This design was run with modified .lib files in place of the original ASAP7 PDK's. Gate delays, capacitances and power were changed (see the excerpt below), so these are not the results of the original ASAP7. The PDK's .lef, .gds and wire RC files are unchanged.

## config.mk

```make
export PLATFORM = asap7
export DESIGN_NAME = key_debounce_pulse
export DESIGN_NICKNAME = d
export VERILOG_FILES = /design/src/rtl/key_debounce_pulse.sv
export SDC_FILE = /design/constraint.sdc
export NUM_CORES = 1
export LEC_CHECK = 0
export BUFFER_PORTS_ARGS = -buffer_cell BUFx2_ASAP7_75t_R
export CAP_MARGIN = 40
export CORE_ASPECT_RATIO = 0.6
export CORE_MARGIN = 1
export CORE_UTILIZATION = 35
export CORNER = WC
export CTS_BUF_LIST = BUFx8_ASAP7_75t_R
export CTS_CLUSTER_DIAMETER = 5
export DETAILED_ROUTE_END_ITERATION = 10
export SYNTH_ARGS = -nofsm -noshare
export SYNTH_HDL_FRONTEND = slang
export SYNTH_SLANG_ARGS = --single-unit
export WC_NLDM_LIB_FILES = /design/modified/asap7sc7p5t_AO_RVT_SS_nldm_211120.lib /design/modified/asap7sc7p5t_INVBUF_RVT_SS_nldm_220122.lib /design/modified/asap7sc7p5t_OA_RVT_SS_nldm_211120.lib /design/modified/asap7sc7p5t_SIMPLE_RVT_SS_nldm_211120.lib /design/modified/asap7sc7p5t_SEQ_RVT_SS_nldm_220123.lib
```

## constraint.sdc

```tcl
# times in ps, capacitances in fF
create_clock -name Clock -period 850 [get_ports Clock]
set_input_delay 170 -clock Clock [delete_from_list [all_inputs] [get_ports Clock]]
set_output_delay 170 -clock Clock [all_outputs]
set_load 0.5 [all_outputs]
```

## src/rtl/key_debounce_pulse.sv

```systemverilog
`default_nettype none
// ============================================================================
// Module   : key_debounce_pulse
// Purpose  : Turns one active-low, bouncy pushbutton into a clean debounced
//            level plus single-cycle press and release pulses. All outputs
//            are in the Clock domain. Pressed is meant to drive the enable of
//            a downstream counter stage.
// Ports    : Clock    - system clock, all state updates on the rising edge
//            Resetn   - asynchronous active-low reset
//            Key_n    - raw pushbutton, 0 = pressed, asynchronous and bouncy
//            Level    - debounced pressed level, 1 = pressed (registered)
//            Pressed  - one-cycle pulse on an accepted press (registered)
//            Released - one-cycle pulse on an accepted release (registered)
// Revision : 1.0 - initial release
// ============================================================================
module key_debounce_pulse #(
   parameter int DEBOUNCE_CYCLES = 1000000,
   parameter int CNT_WIDTH       = 20
) (
   input  logic Clock,
   input  logic Resetn,
   input  logic Key_n,
   output logic Level,
   output logic Pressed,
   output logic Released
);

   localparam logic [CNT_WIDTH-1:0] c_CNT_LAST = CNT_WIDTH'(DEBOUNCE_CYCLES - 1);
   localparam logic [CNT_WIDTH-1:0] c_CNT_ONE  = CNT_WIDTH'(1);

   typedef enum logic [1:0] {
      S_IDLE         = 2'd0,
      S_PRESS_WAIT   = 2'd1,
      S_HELD         = 2'd2,
      S_RELEASE_WAIT = 2'd3
   } state_t;

   logic                 r_sync1;
   logic                 r_sync2;
   logic                 w_key;
   state_t               r_state;
   state_t               w_state_nxt;
   logic [CNT_WIDTH-1:0] r_cnt;
   logic [CNT_WIDTH-1:0] w_cnt_nxt;
   logic                 r_level;
   logic                 r_pressed;
   logic                 r_released;
   logic                 w_level_nxt;
   logic                 w_pressed_nxt;
   logic                 w_released_nxt;

   // Two-flop synchroniser; resets to the released value so a key held
   // through reset is seen as a fresh press afterwards.
   always_ff @(posedge Clock or negedge Resetn) begin
      if (!Resetn) begin
         r_sync1 <= 1'b1;
         r_sync2 <= 1'b1;
      end else begin
         r_sync1 <= Key_n;
         r_sync2 <= r_sync1;
      end
   end

   assign w_key = ~r_sync2;

   always_ff @(posedge Clock or negedge Resetn) begin
      if (!Resetn) begin
         r_state    <= S_IDLE;
         r_cnt      <= '0;
         r_level    <= 1'b0;
         r_pressed  <= 1'b0;
         r_released <= 1'b0;
      end else begin
         r_state    <= w_state_nxt;
         r_cnt      <= w_cnt_nxt;
         r_level    <= w_level_nxt;
         r_pressed  <= w_pressed_nxt;
         r_released <= w_released_nxt;
      end
   end

   // The counter only advances while the candidate value stays put; it is
   // cleared on entry to each wait state and the accepting transition fires
   // at DEBOUNCE_CYCLES-1, so it can never wrap.
   always_comb begin
      w_state_nxt    = r_state;
      w_cnt_nxt      = r_cnt;
      w_pressed_nxt  = 1'b0;
      w_released_nxt = 1'b0;
      case (r_state)
         S_IDLE: begin
            if (w_key) begin
               w_state_nxt = S_PRESS_WAIT;
               w_cnt_nxt   = '0;
            end
         end
         S_PRESS_WAIT: begin
            if (!w_key) begin
               w_state_nxt = S_IDLE;
            end else if (r_cnt == c_CNT_LAST) begin
               w_state_nxt   = S_HELD;
               w_pressed_nxt = 1'b1;
            end else begin
               w_cnt_nxt = r_cnt + c_CNT_ONE;
            end
         end
         S_HELD: begin
            if (!w_key) begin
               w_state_nxt = S_RELEASE_WAIT;
               w_cnt_nxt   = '0;
            end
         end
         S_RELEASE_WAIT: begin
            if (w_key) begin
               w_state_nxt = S_HELD;
            end else if (r_cnt == c_CNT_LAST) begin
               w_state_nxt    = S_IDLE;
               w_released_nxt = 1'b1;
            end else begin
               w_cnt_nxt = r_cnt + c_CNT_ONE;
            end
         end
         default: begin
            w_state_nxt = S_IDLE;
            w_cnt_nxt   = '0;
         end
      endcase
      // Level is registered from the next state so it moves in the same
      // cycle as the corresponding pulse.
      w_level_nxt = (w_state_nxt == S_HELD) || (w_state_nxt == S_RELEASE_WAIT);
   end

   assign Level    = r_level;
   assign Pressed  = r_pressed;
   assign Released = r_released;

endmodule
`default_nettype wire

```

## asap7_excerpts/config.mk

```make
# From asap7/config.mk (excerpt)
# A value set with ?= is a default, which the design's own settings replace.
export DONT_USE_CELLS          = *x1p*_ASAP7* *xp*_ASAP7*
export DONT_USE_CELLS          += SDF* ICG*
export MIN_ROUTING_LAYER       ?= M2
export MIN_CLK_ROUTING_LAYER   ?= M4
export MAX_ROUTING_LAYER       ?= M7
```

## asap7_excerpts/tech.lef

```lef
# From asap7/lef/asap7_tech_1x_201209.lef (excerpt)
LAYER M2
  TYPE ROUTING ;
  DIRECTION HORIZONTAL ;
  WIDTH 0.018 ;
  PITCH 0.045 0.036 ;
END M2
LAYER M3
  TYPE ROUTING ;
  DIRECTION VERTICAL ;
  PITCH 0.036 ;
  WIDTH 0.018 ;
END M3
LAYER M4
  TYPE ROUTING ;
  DIRECTION HORIZONTAL ;
  PITCH 0.048 ;
  WIDTH 0.024 ;
END M4
LAYER M5
  TYPE ROUTING ;
  DIRECTION VERTICAL ;
  PITCH 0.048 ;
  WIDTH 0.024 ;
END M5
LAYER M6
  TYPE ROUTING ;
  DIRECTION HORIZONTAL ;
  PITCH 0.064 ;
  WIDTH 0.032 ;
END M6
LAYER M7
  TYPE ROUTING ;
  DIRECTION VERTICAL ;
  PITCH 0.064 ;
  WIDTH 0.032 ;
  TYPE ROUTING ;
  DIRECTION VERTICAL ;
END M7
# From asap7/lef/asap7sc7p5t_28_R_1x_220121a.lef (excerpt)
SITE asap7sc7p5t
  CLASS CORE ;
  SIZE 0.054 BY 0.270 ;
END asap7sc7p5t
```

## asap7_excerpts/setRC.tcl

```tcl
# From asap7/setRC.tcl (excerpt)
# Resistance in kohm and capacitance in fF, per um of wire. Final timing uses extracted values instead.
set_layer_rc -layer M2 -resistance 4.62311E-02 -capacitance 1.84542E-01
set_layer_rc -layer M3 -resistance 3.63251E-02 -capacitance 1.53955E-01
set_layer_rc -layer M4 -resistance 2.03083E-02 -capacitance 1.89434E-01
set_layer_rc -layer M5 -resistance 1.93005E-02 -capacitance 1.71593E-01
set_layer_rc -layer M6 -resistance 1.18619E-02 -capacitance 1.76146E-01
set_layer_rc -layer M7 -resistance 1.25311E-02 -capacitance 1.47030E-01
set_wire_rc -signal -resistance 3.23151E-02 -capacitance 1.73323E-01
set_wire_rc -clock -resistance 5.13971E-02 -capacitance 1.44549E-01
```

## asap7_excerpts/modified/cells.lib

```liberty
/* modified .lib: these are not the original PDK's values */
/* Excerpt of the modified library that the flow read. It holds, for a selection of cell families,
   the type with the most total area after synthesis of the first run. Some cells of the worst setup
   path after layout of the first run are included. Delay tables are given for some arcs of that
   path, cut to the rows and columns near its slews and loads. Where several tables fit an arc's
   edges, the slowest sets its delay; tables that set no delay on this path are left out. The other
   tables are samples, cut to their first index points. Units and nominal conditions, the same in
   each file, are given once. Everything else is left out. */
/* /design/modified/asap7sc7p5t_AO_RVT_SS_nldm_211120.lib (modified) */
library (asap7sc7p5t_AO_RVT_SS_nldm_211120) {
  delay_model : table_lookup;
  capacitive_load_unit (1,ff);
  leakage_power_unit : "1pW";
  time_unit : "1ps";
  voltage_unit : "1V";
  nom_voltage : 0.63;
  lu_table_template (delay_template_7x7_x1) {
    variable_1 : input_net_transition;
    variable_2 : total_output_net_capacitance;
  }
  cell (AO211x2_ASAP7_75t_R) {
    area : 0.23328;
    leakage_power () {
      value : 2362.96;
    }
    pin (Y) {
      direction : output;
      function : "(A1 * A2) + (B) + (C)";
      timing () {
        related_pin : "A1";
        timing_sense : positive_unate;
        timing_type : combinational;
        cell_rise (delay_template_7x7_x1) {
          index_1 ("5, 10, 20");
          index_2 ("1.44, 2.88");
          values ( \
            "29.4519, 34.1517", \
            "30.5314, 35.2285", \
            "32.873, 37.566" \
          );
        }
      }
    }
    pin (A1) {
      direction : input;
      capacitance : 0.970076;
    }
    pin (A2) {
      direction : input;
      capacitance : 0.913075;
    }
    pin (B) {
      direction : input;
      capacitance : 0.883202;
    }
    pin (C) {
      direction : input;
      capacitance : 0.928888;
    }
  }
}
/* /design/modified/asap7sc7p5t_INVBUF_RVT_SS_nldm_220122.lib (modified) */
library (asap7sc7p5t_INVBUF_RVT_SS_nldm_211120) {
  lu_table_template (delay_template_7x7_x1) {
    variable_1 : input_net_transition;
    variable_2 : total_output_net_capacitance;
  }
  power_lut_template (power_template_7x7_x1) {
    variable_1 : input_transition_time;
    variable_2 : total_output_net_capacitance;
  }
  cell (BUFx6f_ASAP7_75t_R) {
    area : 0.1458;
    leakage_power () {
      value : 7751.06;
    }
    pin (Y) {
      direction : output;
      function : "A";
      timing () {
        related_pin : "A";
        timing_sense : positive_unate;
        timing_type : combinational;
        cell_rise (delay_template_7x7_x1) {
          index_1 ("5, 10, 20");
          index_2 ("2.88, 5.76");
          values ( \
            "24.2295, 28.6991", \
            "26.4738, 31.0195", \
            "30.7866, 35.2189" \
          );
        }
      }
    }
    pin (A) {
      direction : input;
      capacitance : 1.16401;
    }
  }
  cell (INVx1_ASAP7_75t_R) {
    area : 0.04374;
    leakage_power () {
      value : 594.013;
    }
    pin (Y) {
      direction : output;
      function : "!A";
      timing () {
        related_pin : "A";
        timing_sense : negative_unate;
        timing_type : combinational;
        cell_rise (delay_template_7x7_x1) {
          index_1 ("5, 10, 20");
          index_2 ("0.72, 1.44, 2.88");
          values ( \
            "9.14115, 13.4534, 21.9684", \
            "10.7691, 15.1111, 23.6358", \
            "13.9932, 18.4265, 26.9704" \
          );
        }
      }
      internal_power () {
        related_pin : "A";
        rise_power (power_template_7x7_x1) {
          index_1 ("5, 10");
          index_2 ("0.72, 1.44");
          values ( \
            "0.146694, 0.148959", \
            "0.142501, 0.145728" \
          );
        }
      }
    }
    pin (A) {
      direction : input;
      capacitance : 0.613492;
    }
  }
}
/* /design/modified/asap7sc7p5t_OA_RVT_SS_nldm_211120.lib (modified) */
library (asap7sc7p5t_OA_RVT_SS_nldm_211120) {
  lu_table_template (delay_template_7x7_x1) {
    variable_1 : input_net_transition;
    variable_2 : total_output_net_capacitance;
  }
  cell (OA211x2_ASAP7_75t_R) {
    area : 0.11664;
    leakage_power () {
      value : 2671.22;
    }
    pin (Y) {
      direction : output;
      function : "(A1 * B * C) + (A2 * B * C)";
      timing () {
        related_pin : "A1";
        timing_sense : positive_unate;
        timing_type : combinational;
        cell_rise (delay_template_7x7_x1) {
          index_1 ("5, 10");
          index_2 ("1.44, 2.88");
          values ( \
            "41.9956, 49.2378", \
            "43.5358, 50.7602" \
          );
        }
      }
    }
    pin (A1) {
      direction : input;
      capacitance : 0.556597;
    }
    pin (A2) {
      direction : input;
      capacitance : 0.592126;
    }
    pin (B) {
      direction : input;
      capacitance : 0.448879;
    }
    pin (C) {
      direction : input;
      capacitance : 0.461442;
    }
  }
}
/* /design/modified/asap7sc7p5t_SIMPLE_RVT_SS_nldm_211120.lib (modified) */
library (asap7sc7p5t_SIMPLE_RVT_SS_nldm_211120) {
  lu_table_template (delay_template_7x7_x1) {
    variable_1 : input_net_transition;
    variable_2 : total_output_net_capacitance;
  }
  power_lut_template (power_template_7x7_x1) {
    variable_1 : input_transition_time;
    variable_2 : total_output_net_capacitance;
  }
  cell (AND2x4_ASAP7_75t_R) {
    area : 0.1458;
    pin (Y) {
      direction : output;
      function : "(A * B)";
      timing () {
        related_pin : "B";
        timing_sense : positive_unate;
        timing_type : combinational;
        cell_rise (delay_template_7x7_x1) {
          index_1 ("10, 20");
          index_2 ("2.88, 5.76");
          values ( \
            "36.5986, 43.8507", \
            "40.9029, 48.1317" \
          );
        }
      }
    }
    pin (A) {
      direction : input;
      capacitance : 1.02904;
    }
    pin (B) {
      direction : input;
      capacitance : 0.988063;
    }
  }
  cell (AND3x1_ASAP7_75t_R) {
    area : 0.08748;
    leakage_power () {
      value : 1960.14;
    }
    pin (Y) {
      direction : output;
      function : "(A * B * C)";
    }
    pin (A) {
      direction : input;
      capacitance : 0.592561;
    }
    pin (B) {
      direction : input;
      capacitance : 0.552024;
    }
    pin (C) {
      direction : input;
      capacitance : 0.55117;
    }
  }
  cell (NAND2x1_ASAP7_75t_R) {
    area : 0.08748;
    leakage_power () {
      value : 1254.48;
    }
    pin (Y) {
      direction : output;
      function : "(!A) + (!B)";
      timing () {
        related_pin : "A";
        timing_sense : negative_unate;
        timing_type : combinational;
        cell_rise (delay_template_7x7_x1) {
          index_1 ("5, 10");
          index_2 ("0.72, 1.44, 2.88");
          values ( \
            "12.8318, 16.9005, 24.8667", \
            "14.2412, 18.345, 26.3441" \
          );
        }
      }
    }
    pin (A) {
      direction : input;
      capacitance : 0.897152;
    }
    pin (B) {
      direction : input;
      capacitance : 0.896711;
    }
  }
  cell (NOR2x1_ASAP7_75t_R) {
    area : 0.08748;
    leakage_power () {
      value : 1582.46;
    }
    pin (Y) {
      direction : output;
      function : "(!A * !B)";
      timing () {
        related_pin : "A";
        timing_sense : negative_unate;
        timing_type : combinational;
        cell_rise (delay_template_7x7_x1) {
          index_1 ("5, 10, 20");
          index_2 ("0.72, 1.44, 2.88");
          values ( \
            "10.4585, 13.9461, 20.8451", \
            "11.6826, 15.196, 22.1234", \
            "13.8017, 17.3413, 24.3109" \
          );
        }
      }
    }
    pin (A) {
      direction : input;
      capacitance : 1.20346;
    }
    pin (B) {
      direction : input;
      capacitance : 1.22324;
    }
  }
  cell (OR3x1_ASAP7_75t_R) {
    area : 0.08748;
    leakage_power () {
      value : 829.201;
    }
    pin (Y) {
      direction : output;
      function : "(A) + (B) + (C)";
      internal_power () {
        related_pin : "C";
        rise_power (power_template_7x7_x1) {
          index_1 ("5, 10");
          index_2 ("0.72, 1.44, 2.88");
          values ( \
            "0.0685108, 0.0709681, 0.0729063", \
            "0.0671414, 0.0695995, 0.0716682" \
          );
        }
      }
    }
    pin (A) {
      direction : input;
      capacitance : 0.61508;
    }
    pin (B) {
      direction : input;
      capacitance : 0.572211;
    }
    pin (C) {
      direction : input;
      capacitance : 0.572795;
    }
  }
  cell (OR4x1_ASAP7_75t_R) {
    area : 0.10206;
    pin (Y) {
      direction : output;
      function : "(A) + (B) + (C) + (D)";
      timing () {
        related_pin : "A";
        timing_sense : positive_unate;
        timing_type : combinational;
        cell_fall (delay_template_7x7_x1) {
          index_1 ("80, 160");
          index_2 ("2.88, 5.76, 11.52");
          values ( \
            "103.269, 123.891, 160.343", \
            "121.198, 142.532, 179.992" \
          );
        }
      }
    }
    pin (A) {
      direction : input;
      capacitance : 0.620467;
    }
    pin (B) {
      direction : input;
      capacitance : 0.571066;
    }
    pin (C) {
      direction : input;
      capacitance : 0.566555;
    }
    pin (D) {
      direction : input;
      capacitance : 0.58794;
    }
  }
  cell (OR5x1_ASAP7_75t_R) {
    area : 0.11664;
    pin (Y) {
      direction : output;
      function : "(A) + (B) + (C) + (D) + (E)";
      timing () {
        related_pin : "C";
        timing_sense : positive_unate;
        timing_type : combinational;
        cell_fall (delay_template_7x7_x1) {
          index_1 ("40, 80, 160");
          index_2 ("5.76, 11.52");
          values ( \
            "135.108, 173.132", \
            "143.085, 181.19", \
            "156.023, 194.964" \
          );
        }
      }
      timing () {
        related_pin : "E";
        timing_sense : positive_unate;
        timing_type : combinational;
        cell_fall (delay_template_7x7_x1) {
          index_1 ("80, 160");
          index_2 ("1.44, 2.88");
          values ( \
            "109.499, 123.225", \
            "117.487, 131.706" \
          );
        }
      }
    }
    pin (A) {
      direction : input;
      capacitance : 0.541025;
    }
    pin (B) {
      direction : input;
      capacitance : 0.486908;
    }
    pin (C) {
      direction : input;
      capacitance : 0.485177;
    }
    pin (D) {
      direction : input;
      capacitance : 0.486611;
    }
    pin (E) {
      direction : input;
      capacitance : 0.52827;
    }
  }
  cell (TIEHIx1_ASAP7_75t_R) {
    area : 0.04374;
    leakage_power () {
      value : 1.2188;
    }
    pin (H) {
      direction : output;
      function : "1";
    }
  }
  cell (XOR2x2_ASAP7_75t_R) {
    area : 0.16038;
    leakage_power () {
      value : 3456.11;
    }
    pin (Y) {
      direction : output;
      function : "(A * !B) + (!A * B)";
      timing () {
        related_pin : "B";
        timing_sense : negative_unate;
        timing_type : combinational;
        when : "A";
        cell_rise (delay_template_7x7_x1) {
          index_1 ("40, 80");
          index_2 ("1.44, 2.88, 5.76");
          values ( \
            "51.5426, 56.6739, 65.5464", \
            "60.0607, 65.1791, 74.0669" \
          );
        }
      }
    }
    pin (A) {
      direction : input;
      capacitance : 0.8642;
    }
    pin (B) {
      direction : input;
      capacitance : 0.919179;
    }
  }
}
/* /design/modified/asap7sc7p5t_SEQ_RVT_SS_nldm_220123.lib (modified) */
library (asap7sc7p5t_SEQ_RVT_SS_nldm_220123) {
  lu_table_template (delay_template_7x7) {
    variable_1 : input_net_transition;
    variable_2 : total_output_net_capacitance;
  }
  power_lut_template (passive_power_template_7x1) {
    variable_1 : input_transition_time;
  }
  cell (DFFASRHQNx1_ASAP7_75t_R) {
    area : 0.37908;
    leakage_power () {
      value : 4885.36;
    }
    pin (QN) {
      direction : output;
      function : "IQN";
      timing () {
        related_pin : "CLK";
        timing_sense : non_unate;
        timing_type : rising_edge;
        cell_fall (delay_template_7x7) {
          index_1 ("10, 20, 40");
          index_2 ("1.44, 2.88, 5.76, 11.52");
          values ( \
            "118.102, 136.417, 162.909, 205.095", \
            "122.846, 141.169, 167.672, 209.831", \
            "131.753, 150.088, 176.573, 218.778" \
          );
        }
      }
    }
    pin (CLK) {
      direction : input;
      capacitance : 0.507759;
      internal_power () {
        when : "(!D * !RESETN * !SETN * !QN)";
        rise_power (passive_power_template_7x1) {
          index_1 ("5, 10");
          values ( \
            "0.297175, 0.294974" \
          );
        }
      }
    }
    pin (D) {
      direction : input;
      capacitance : 0.617539;
    }
    pin (RESETN) {
      direction : input;
      capacitance : 0.823709;
    }
    pin (SETN) {
      direction : input;
      capacitance : 1.2009;
    }
    ff (IQN,IQNN) {
      clear : "!SETN";
      clocked_on : "CLK";
      next_state : "!D";
      preset : "!RESETN";
    }
  }
}
```

(results with the modified .lib)
* Cells and area after synthesis of the first run, for the excerpt's cell types
Cells by type:
- DFFASRHQNx1 | count 26, area 9.856 µm²
- OR3x1 | count 10, area 0.875 µm²
- INVx1 | count 19, area 0.831 µm²
- OR4x1 | count 8, area 0.816 µm²
- AND3x1 | count 8, area 0.700 µm²
- OA211x2 | count 6, area 0.700 µm²
- XOR2x2 | count 4, area 0.642 µm²
- NAND2x1 | count 7, area 0.612 µm²
- AO211x2 | count 2, area 0.467 µm²
- NOR2x1 | count 5, area 0.437 µm²
- OR5x1 | count 3, area 0.350 µm²
- AND2x4 | count 2, area 0.292 µm²
- BUFx6f | count 2, area 0.292 µm²
- TIEHIx1 | count 1, area 0.044 µm²
- other types (17) | count 39, area 4.199 µm²
- all cells | count 142, area 21.112 µm²

* Worst setup path after layout of the first run, arc by arc
Loads are pin plus wire capacitance. Wire resistance can move a delay away from a plain table lookup.
Launch: path kind register to register, clock arrival at the launching flip-flop 79.2 ps
Arc by arc:
- DFFASRHQNx1 | arc CLK->QN, edges rise->fall, input wire delay 0.0 ps, slew at the input 33.9 ps, output load 5.31 fF, arc delay 169.5 ps, arrival at the output 248.7 ps
- OR4x1 | arc A->Y, edges fall->fall, input wire delay 0.3 ps, slew at the input 110.3 ps, output load 7.15 fF, arc delay 139.0 ps, arrival at the output 387.9 ps
- OR5x1 | arc C->Y, edges fall->fall, input wire delay 0.9 ps, slew at the input 111.7 ps, output load 5.78 fF, arc delay 147.7 ps, arrival at the output 536.6 ps
- OR5x1 | arc E->Y, edges fall->fall, input wire delay 1.4 ps, slew at the input 99.3 ps, output load 1.57 fF, arc delay 112.7 ps, arrival at the output 650.6 ps
- XOR2x2 | arc B->Y, edges fall->rise, input wire delay 0.1 ps, slew at the input 45.7 ps, output load 1.06 fF, arc delay 51.4 ps, arrival at the output 702.1 ps
- AND2x4 | arc B->Y, edges rise->rise, input wire delay 0.1 ps, slew at the input 15.6 ps, output load 0.72 fF, arc delay 33.5 ps, arrival at the output 735.7 ps
At the end point: arrival 735.8 ps, required time 895.3 ps, path slack 159.5 ps

(results with the modified .lib)
==> impl_metrics.json, run 1 <==
{
  "cts_made_buffers": 3,
  "cts_tree": "done",
  "fin_setup_tns_ps": 0,
  "post-synth-top-area-cell": "DFFASRHQNx1",
  "rrSetupSlack_ps": 159,
  "cts_setup_buffers": 0,
  "hold_path_class": "in -> reg",
  "core_sq_um": 56.6,
  "drtIter0Drc": 68,
  "status": "finished, final reports clean",
  "finalSetupViolCount": 0,
  "grt.overflow.total": 0,
  "num-fill-cells": 282,
  "wirelength_um": 345,
  "arrival_ps": 736,
  "required_ps": 895,
  "grt_max_degree": 27,
  "fmax_mhz": 1450,
  "worst_pin_slew_ps": 239,
  "n_antenna_cell": 0,
  "gp_congestion": 0.527,
  "netlist_area_sq_um": 21.1,
  "worstPathCellList": "OR4x1, OR5x1, OR5x1, XOR2x2, AND2x4",
  "cts_buffer_depth": 2,
  "slowest_delay_ps": 170,
  "dp_hpwl_um": 252,
  "dr.pass1.iters": 4,
  "fin_skew_ps": 4.68,
  "period_needed_ps": 691,
  "synth-xor-area-share_pct": 3.80,
  "rsz0062_at_grt": "false",
  "drv_cap": 0,
  "reg2reg_to": "r_cnt[14]",
  "crit_type": "reg -> reg",
  "port-buffer-count": 5,
  "r2r_cells": 5,
  "drv_slew": 0,
  "slowest_stage": "DFFASRHQNx1",
  "via_per_inst": 6.51,
  "clockRootBuffer": "BUFx8",
  "synthCells": 142,
  "ant_nets": 0,
  "die_h_um": 8.02,
  "worstHoldStart": "Key_n",
  "min_delay_path_depth": 1,
  "start_util_pct": 37.3,
  "die_w_um": 12.0,
  "ys_seq_area_share_pct": 46.7,
  "wire_per_inst_um": 1.63,
  "regToRegStartpoint": "r_cnt[1]",
  "period_share_pct": 81.2,
  "grt_use_total_pct": 4.58,
  "fin_nets": 174,
  "first_global_vias": 1265,
  "end_kind": "flip-flop",
  "synth_compound_area_share_pct": 15.4,
  "powerDensity_mw_per_mm2": 2210,
  "clk_pin_slew_ps": 34,
  "dieArea_sq_um": 96.4,
  "synth_comb_area_leader": "simple AND/OR/NAND/NOR gates",
  "num_rows": 21,
  "clk_latency_ps": 80,
  "ys_ff_latch": 26,
  "cpMostUsedCell": "OR5x1",
  "relSlewSlack_pct": 25.2,
  "ys_types": 31,
  "drive_above_1_share_pct": 22.9,
  "syn_to_final_growth_pct": 12.6,
  "hold_viol": 0,
  "multi_input_area_sq_um": 9.77,
  "synth-simple-area-share_pct": 27.1,
  "synth_fa_ha_area_share_pct": 0,
  "grt_pass1_wl_um": 596,
  "final_cell_mix": "DFFASRHQNx1 (26), TIEHIx1 (26), INVx1 (19), OR3x1 (10)",
  "holdBufCountCts": 0,
  "seq_area_sq_um": 9.86,
  "num_vias": 1380,
  "ys_warn_count": 1,
  "cp-start-kind": "flip-flop",
  "yosys-top-cells-area": "DFFASRHQNx1 (47%), OR3x1 (4.1%), INVx1 (3.9%)",
  "synth_top_area_share_pct": 46.7,
  "path_max_fanout": 9,
  "p_total_mw": 0.0525,
  "syn_avg_cell_area_sq_um": 0.149,
  "p_leak_nw": 250,
  "max-vdd-ir-drop_mv": 0.950,
  "htree_levels": 1,
  "min_to": "r_sync1",
  "io_pins": 6,
  "cts_num_sinks": 26,
  "cts_resized": 0,
  "drcViolationCount": 0
}
[stage by stage]
step	cell area (sq um)	util (%)	hold WS (ps)	setup WS, ps	instances
global route	23.8	42.0	82.6	144	212
detailed placement	23.2	40.9	89.5	165	208
CTS	23.8	42.0	84.9	162	212
floorplan	22.2	-	84.8	211	167
global placement	23.2	40.9	88.0	176	208
finish	23.8	42.0	84.1	159	212
[metal layers]
| metal | wire (um) | GRT usage (%) | up-vias |
|---|---|---|---|
| M1 | - | - | 526 |
| M2 | 158 | 12.4 | 771 |
| M3 | 147 | 7.60 | 80 |
| M4 | 35 | 1.87 | 3 |
| M5 | 3 | 0.731 | 0 |
| M6 | 0 | 0 | 0 |
| M7 | 0 | 0 | - |
[report_power, final]
part	switching, mW	total [mW]	internal (mW)	leakage [nW]
Sequential	0.00128	0.0261	0.0247	60.5
Clock	0.00976	0.0218	0.0120	14.2
Combinational	0.00282	0.00472	0.00172	175
Total	0.0139	0.0525	0.0384	250
[registers in the layout (all words and copies together) (netlist names)]
register,flops
r_cnt,20
r_state,2
Pressed,1
Released,1
r_sync1,1
r_sync2,1
[critical path, delay by kind of cell (launching register included)]
| family | cells | cell delay, ps |
|---|---|---|
| DFF | 1 | 170 |
| and+or+nand+nor | 4 | 433 |
| xor gates and xnor gates | 1 | 51 |
[worst max-delay path by stage]
stage	start	end	cells past startpoint
final	r_cnt[1]	r_cnt[14]	5
after global routing	r_cnt[1]	r_cnt[14]	5
after CTS	r_cnt[1]	r_cnt[14]	5
after detailed placement	r_cnt[1]	r_cnt[14]	5
after global placement	r_cnt[1]	r_cnt[19]	5
after floorplan	r_cnt[0]	r_cnt[19]	7
[cells by family after synthesis]
family / count (synthesis)
AOI/OAI and AO/OA: 25
xor gates and xnor gates: 5
buffers and inverters: 25
DFF: 26
other: 1
and+or+nand+nor: 60
[synthesized netlist by cell type]
cell / number
AO211x2: 2
AND3x2: 2
AO32x1: 1
AO21x1: 5
OR2x2: 7
AND3x1: 8
AO221x1: 3
DFFASRHQNx1: 26
INVx1: 19
AO22x1: 2
OA21x2: 1
AND4x1: 2
OAI21x1: 3
OR3x2: 1
BUFx2: 2
AOI211x1: 1
AND2x4: 2
NOR3x1: 1
XOR2x2: 4
OR5x1: 3
OA211x2: 6
BUFx3: 2
OR3x1: 10
AND2x2: 4
OR4x1: 8
AOI221x1: 1
NAND2x1: 7
XNOR2x2: 1
BUFx6f: 2
NOR2x1: 5
TIEHIx1: 1
[layout make-up]
| class | instances | share of cell area, % |
|---|---|---|
| Multi-Input combinational cell | 90 | 41.1 |
| Tap cell | 42 | 5.15 |
| Timing Repair Buffer | 5 | 1.53 |
| Inverter | 19 | 3.50 |
| Tie cell | 26 | 4.79 |
| Clock buffer | 3 | 2.21 |
| Clock inverter | 1 | 0.245 |
| Sequential cell | 26 | 41.5 |
Note: power is estimated with default switching activity, not from simulation.
==> inputs of run 2 (changes only) <==
- ABC_AREA: not set -> 1
- clock period: 850 -> 560 ps (I/O delays scaled with it)
(results with the modified .lib)
==> run 2 against run 1 <==
Critical path type unchanged. Via count grew 40%. Hold slack lost 60 ps. Total power grew 66%. Highest routed layer unchanged. Sequential share of layout area shrank 12 points. Clock skew grew 0.11 ps. Largest power group unchanged. Fmax grew 47%. Sequential power grew 53%. First-iteration DRC count shrank 74%. Critical path depth grew 4. Synthesized cell count grew 69%. Combinational power grew to 3.2 times the previous value. Core utilization shrank 2.1 points.
==> impl_metrics.json, run 2 <==
{
  "hold_path_class": "in -> reg",
  "reg2reg_to": "r_cnt[7]",
  "cp-start-kind": "flip-flop",
  "first_global_vias": 1718,
  "wire_per_inst_um": 1.70,
  "path_max_fanout": 13,
  "clk_latency_ps": 81,
  "post-synth-top-area-cell": "DFFASRHQNx1",
  "fmax_mhz": 2130,
  "slowest_delay_ps": 159,
  "fin_skew_ps": 4.79,
  "cts_made_buffers": 3,
  "fin_setup_tns_ps": 0,
  "grt_use_total_pct": 5.39,
  "io_pins": 6,
  "netlist_top_cells_count": "NAND2x1 (49), NOR2x1 (40), INVx1 (37)",
  "relSlewSlack_pct": 45.4,
  "cts_buffer_depth": 2,
  "via_per_inst": 5.96,
  "crit_type": "reg -> reg",
  "num_vias": 1930,
  "grt_max_degree": 16,
  "slowest_stage": "DFFASRHQNx1",
  "dp_hpwl_um": 436,
  "largest-register": "r_cnt",
  "synthArstFlopShare_pct": 100,
  "end_kind": "flip-flop",
  "arrival_ps": 518,
  "start_util_pct": 36.1,
  "cts_tree": "done",
  "n_antenna_cell": 0,
  "htree_levels": 1,
  "drtIter0Drc": 18,
  "ys_warn_count": 1,
  "period_share_pct": 83.7,
  "yosys-top-cells-area": "DFFASRHQNx1 (32%), NAND2x1 (14%), NOR2x1 (12%)",
  "drcViolationCount": 0,
  "wirelength_um": 550,
  "r2r_cells": 9,
  "mostFrequentLayoutCell": "NAND2x1",
  "synth_ff_type": "DFFASRHQNx1",
  "final_cell_mix": "NAND2x1 (49), NOR2x1 (40), INVx1 (37), AOI21x1 (27)",
  "largest_reg_flops": 20,
  "synth_top_area_share_pct": 32.5,
  "gp_congestion": 0.533,
  "period_needed_ps": 469,
  "cts_num_sinks": 26,
  "synthCells": 240,
  "dr.pass1.iters": 2,
  "ant_nets": 0,
  "clk_pin_slew_ps": 34,
  "drive_above_1_share_pct": 14.3,
  "cts_resized": 0,
  "grt.overflow.total": 0,
  "required_ps": 610,
  "drv_slew": 0,
  "status": "finished, final reports clean",
  "worstHoldStart": "Key_n",
  "hold_viol": 0,
  "ys_types": 26,
  "cpMostUsedCell": "NAND2x2",
  "clockRootBuffer": "BUFx8",
  "p_leak_nw": 355,
  "fin_nets": 277,
  "ys_ff_latch": 26,
  "holdBufCountCts": 0,
  "min_delay_path_depth": 1,
  "regToRegStartpoint": "r_cnt[4]",
  "worstPathCellList": "NOR2x1, NAND3x2, INVx3, NAND2x2, INVx2, AOI21x1, BUFx6f, NAND2x1, NAND2x2",
  "crit_start": "r_cnt[4]",
  "dieArea_sq_um": 129,
  "die_w_um": 14.0,
  "finalSetupViolCount": 0,
  "rsz0062_at_grt": "false",
  "drv_cap": 0,
  "die_h_um": 9.21,
  "max-vdd-ir-drop_mv": 0.967,
  "num-fill-cells": 437,
  "num_rows": 26,
  "final_util_pct": 39.9,
  "cts_setup_buffers": 0,
  "core_sq_um": 84.2,
  "worst_pin_slew_ps": 175,
  "min_to": "r_sync1",
  "yosysMostFrequentCell": "NAND2x1",
  "netlist_area_sq_um": 30.3,
  "port-buffer-count": 5,
  "ys_seq_area_share_pct": 32.5,
  "grt_pass1_wl_um": 871,
  "syn_to_final_growth_pct": 10.6,
  "rrSetupSlack_ps": 91,
  "syn_avg_cell_area_sq_um": 0.126,
  "largestRegisters": "r_cnt x20, r_state x2",
  "powerDensity_mw_per_mm2": 2600
}
-- run 2: cell count changes after synthesis, sizes merged, moves of 4 or more --
cell	previous run	this run
OR2	7	1
OR4	8	0
AND2	6	2
NOR3	1	5
NOR2	5	41
OA211	6	0
AND3	10	4
BUF	6	10
NAND3	0	13
NAND2	7	55
INV	19	40
OR3	11	1
AOI21	0	27
-- run 2: area by class of cell --
cell class	count	area, sq um	area share (%)
Multi-Input combinational cell	163	17.5	52.3
Tie cell	26	1.14	3.39
Tap cell	52	1.52	4.52
Sequential cell	26	9.86	29.4
Clock buffer	3	0.525	1.56
Timing Repair Buffer	14	1.18	3.52
Inverter	40	1.81	5.39
-- run 2: cell families (layout without fill, tap and decap cells) --
family	Yosys count	after routing	share of synthesized area (%)
AOI/OAI and AO/OA	37	37	14.4
and+or+nand+nor	122	122	41.3
DFF	26	26	32.5
xor gates and xnor gates	4	4	2.11
buffers and inverters	50	57	9.56
other	1	26	0.144
-- run 2: through the flow --
step / power, mW / setup WS, ps / hold slack, ps / cell area [sq um] / instances
floorplan: 0.0545 / 123 / 56.7 / 31.4 / 265
global placement: 0.0559 / 106 / 84.9 / 33.0 / 321
detailed placement: 0.0560 / 94.9 / 85.2 / 33.0 / 321
CTS: 0.0879 / 94.8 / 24.6 / 33.6 / 324
global route: 0.0898 / 77.3 / 24.2 / 33.6 / 324
finish: 0.0872 / 91.3 / 24.3 / 33.6 / 324
-- run 2: how the worst max path moves through the flow --
stage,to,slack [ps],depth (start not counted)
global placement,r_cnt[1],106,9
detailed placement,r_cnt[7],95,9
finish,r_cnt[7],91,9
global route,r_cnt[7],77,9
floorplan,r_cnt[10],123,9
CTS,r_cnt[7],95,9
-- run 2: per-layer routing --
metal	vias up	wire length, um	GRT usage [%]
M1	768	-	-
M2	1090	288	16.1
M3	67	217	8.00
M4	5	40	1.89
M5	0	4	0.551
M6	0	0	0
M7	-	0	0
-- run 2: where the power goes --
group	internal (mW)	total, mW	switching [mW]
Clock	0.0177	0.0324	0.0147
Sequential	0.0380	0.0399	0.00182
Combinational	0.00543	0.0149	0.00922
Total	0.0611	0.0872	0.0258
-- run 2: critical path, delay by kind of cell, from the launching register on --
| family | cells | cell delay [ps] |
|---|---|---|
| compound gates | 1 | 23 |
| simple gates | 5 | 152 |
| buf+inv | 3 | 97 |
| flops | 1 | 159 |
==> inputs of run 3 (changes only) <==
- clock period: 560 -> 430 ps (I/O delays scaled with it)
(results with the modified .lib)
==> run 3 against run 2 <==
Register-to-register slack worse by 82 ps. Via count rose by 6.3%. Total power increased by 32%. Clock skew fell by 0.94 ps. Clock-buffer cell count stayed put. Critical path type unchanged. Critical endpoint is now r_cnt[12]. Highest routed layer unchanged.
==> impl_metrics.json, run 3 (synthesis gave the netlist of run 2 again) <==
{
  "status": "finished, final reports clean",
  "rsz0062_at_grt": "false",
  "clk_latency_ps": 81,
  "die_h_um": 9.21,
  "setup_ws_ps": 9.42,
  "num-fill-cells": 462,
  "relSlewSlack_pct": 22.2,
  "worstPathCellList": "INVx1, NAND2x1, NOR2x1, AND3x1, AOI21x1, NOR2x1",
  "period_needed_ps": 421,
  "cts_setup_buffers": 0,
  "largestRegisters": "r_cnt x20, r_state x2",
  "dp_hpwl_um": 458,
  "num_vias": 2051,
  "wirelength_um": 578,
  "largest_reg_flops": 20,
  "cts_made_buffers": 3,
  "regToRegStartpoint": "r_cnt[9]",
  "period_share_pct": 97.8,
  "path_buf_inv": 1,
  "port-buffer-count": 5,
  "cts_tree": "done",
  "r2r_cells": 6,
  "rrSetupSlack_ps": 9,
  "hold_path_class": "in -> reg",
  "io_pins": 6,
  "gp_congestion": 0.522,
  "cpMostUsedCell": "NOR2x1",
  "htree_levels": 1,
  "dp_slack_ps": 13.1,
  "reg2reg_to": "r_cnt[12]",
  "drtIter0Drc": 38,
  "end_kind": "flip-flop",
  "p_leak_nw": 416,
  "grt_pass1_wl_um": 929,
  "cp_top_family": "flip-flops",
  "cp-start-kind": "flip-flop",
  "worstHoldStart": "Key_n",
  "syn_to_final_growth_pct": 16.5,
  "drive_above_1_share_pct": 21.3,
  "finalSetupViolCount": 0,
  "dpl.cell_count": 343,
  "grt.overflow.total": 0,
  "hold_viol": 0,
  "min_to": "r_sync1",
  "powerDensity_mw_per_mm2": 3270,
  "worst_pin_slew_ps": 249,
  "grt_max_degree": 27,
  "dr.pass1.iters": 3,
  "cts_num_sinks": 26,
  "drv_slew": 0,
  "drv_cap": 0,
  "dieArea_sq_um": 129,
  "required_ps": 477,
  "core_sq_um": 84.2,
  "arrival_ps": 468,
  "largest-register": "r_cnt",
  "n_antenna_cell": 0,
  "mostFrequentLayoutCell": "NAND2x1",
  "wire_per_inst_um": 1.66,
  "final_cell_mix": "NAND2x1 (49), NOR2x1 (40), INVx1 (37), BUFx2 (30), AOI21x1 (27)",
  "clk_pin_slew_ps": 34,
  "first_global_vias": 1829,
  "slowest_stage": "DFFASRHQNx1",
  "fin_skew_ps": 3.85,
  "grt_use_total_pct": 5.73,
  "final_util_pct": 42.0,
  "p_total_mw": 0.116,
  "min_delay_path_depth": 2,
  "fmax_mhz": 2380,
  "start_util_pct": 36.1,
  "path_max_fanout": 5,
  "fin_nets": 300,
  "num_rows": 26,
  "fin_cells": 348,
  "clockRootBuffer": "BUFx8",
  "cts_buffer_depth": 2,
  "drcViolationCount": 0,
  "slowest_delay_ps": 174,
  "die_w_um": 14.0,
  "crit_type": "reg -> reg",
  "via_per_inst": 5.89,
  "max-vdd-ir-drop_mv": 1.31,
  "ant_nets": 0
}
==> run 3: cell types whose count changed in the layout (fill, tap and decap cells not counted) <==
cell,before,now
INVx2,2,3
BUFx2,11,30
BUFx3,1,5
==> run 3: cell type report <==
cell class,count,area (sq um),share of cell area (%)
well taps,52,1.52,4.29
clock inverters,1,0.0583,0.165
flip-flops and latches,26,9.86,27.9
clock buffers,3,0.525,1.48
tie cells,26,1.14,3.22
multi-input cells,163,17.5,49.6
inverters,40,1.81,5.11
repair buffers,37,2.92,8.25
==> run 3: report_power, final <==
group	total, mW	internal [mW]	switching [mW]
logic	0.0201	0.00737	0.0124
registers	0.0516	0.0495	0.00204
clock network	0.0439	0.0237	0.0201
total	0.116	0.0806	0.0346
==> run 3: worst max-delay path by stage <==
stage / slack (ps) / cells past startpoint / startpoint / endpoint
CTS: 9 / 6 / r_cnt[9] / r_cnt[12]
finish: 9 / 6 / r_cnt[9] / r_cnt[12]
global route: 2 / 6 / r_cnt[9] / r_cnt[12]
floorplan: -2 / 9 / r_cnt[4] / r_cnt[10]
global placement: 14 / 6 / r_cnt[9] / r_cnt[12]
detailed placement: 13 / 6 / r_cnt[9] / r_cnt[12]
==> run 3: metrics by stage <==
step                      cell area (sq um)  hold slack [ps]  setup TNS, ps
after floorplan                        31.4             30.7          -8.18
after global placement                 34.7             84.9              0
after detailed placement               34.7             87.6              0
after CTS                              35.3             29.2              0
after global routing                   35.4             28.3              0
final                                  35.4             31.2              0
==> run 3: layer usage <==
layer,global-route usage (%),up-vias,part of all wire [%],wire [um]
M5,0.648,0,0.52,3
M4,1.86,3,7.3,42
M2,16.6,1150,53,304
M3,9.08,83,39,228
M1,-,815,-,-
M7,0,-,0,0
M6,0,0,0,0
==> run 3: worst reg2reg max path: stages (launching register included) <==
cell	delay, ps
DFFASRHQNx1	174
INVx1	44
NAND2x1	28
NOR2x1	40
AND3x1	68
AOI21x1	19
NOR2x1	14
==> run 3: repair_timing <==
item / 4_1_cts / 5_1_grt
endpoints found under the hold margin: 1 / 0
gates resized for setup: 0 / 1
hold buffers: 1 / 0
endpoints found under the setup margin: 0 / 1
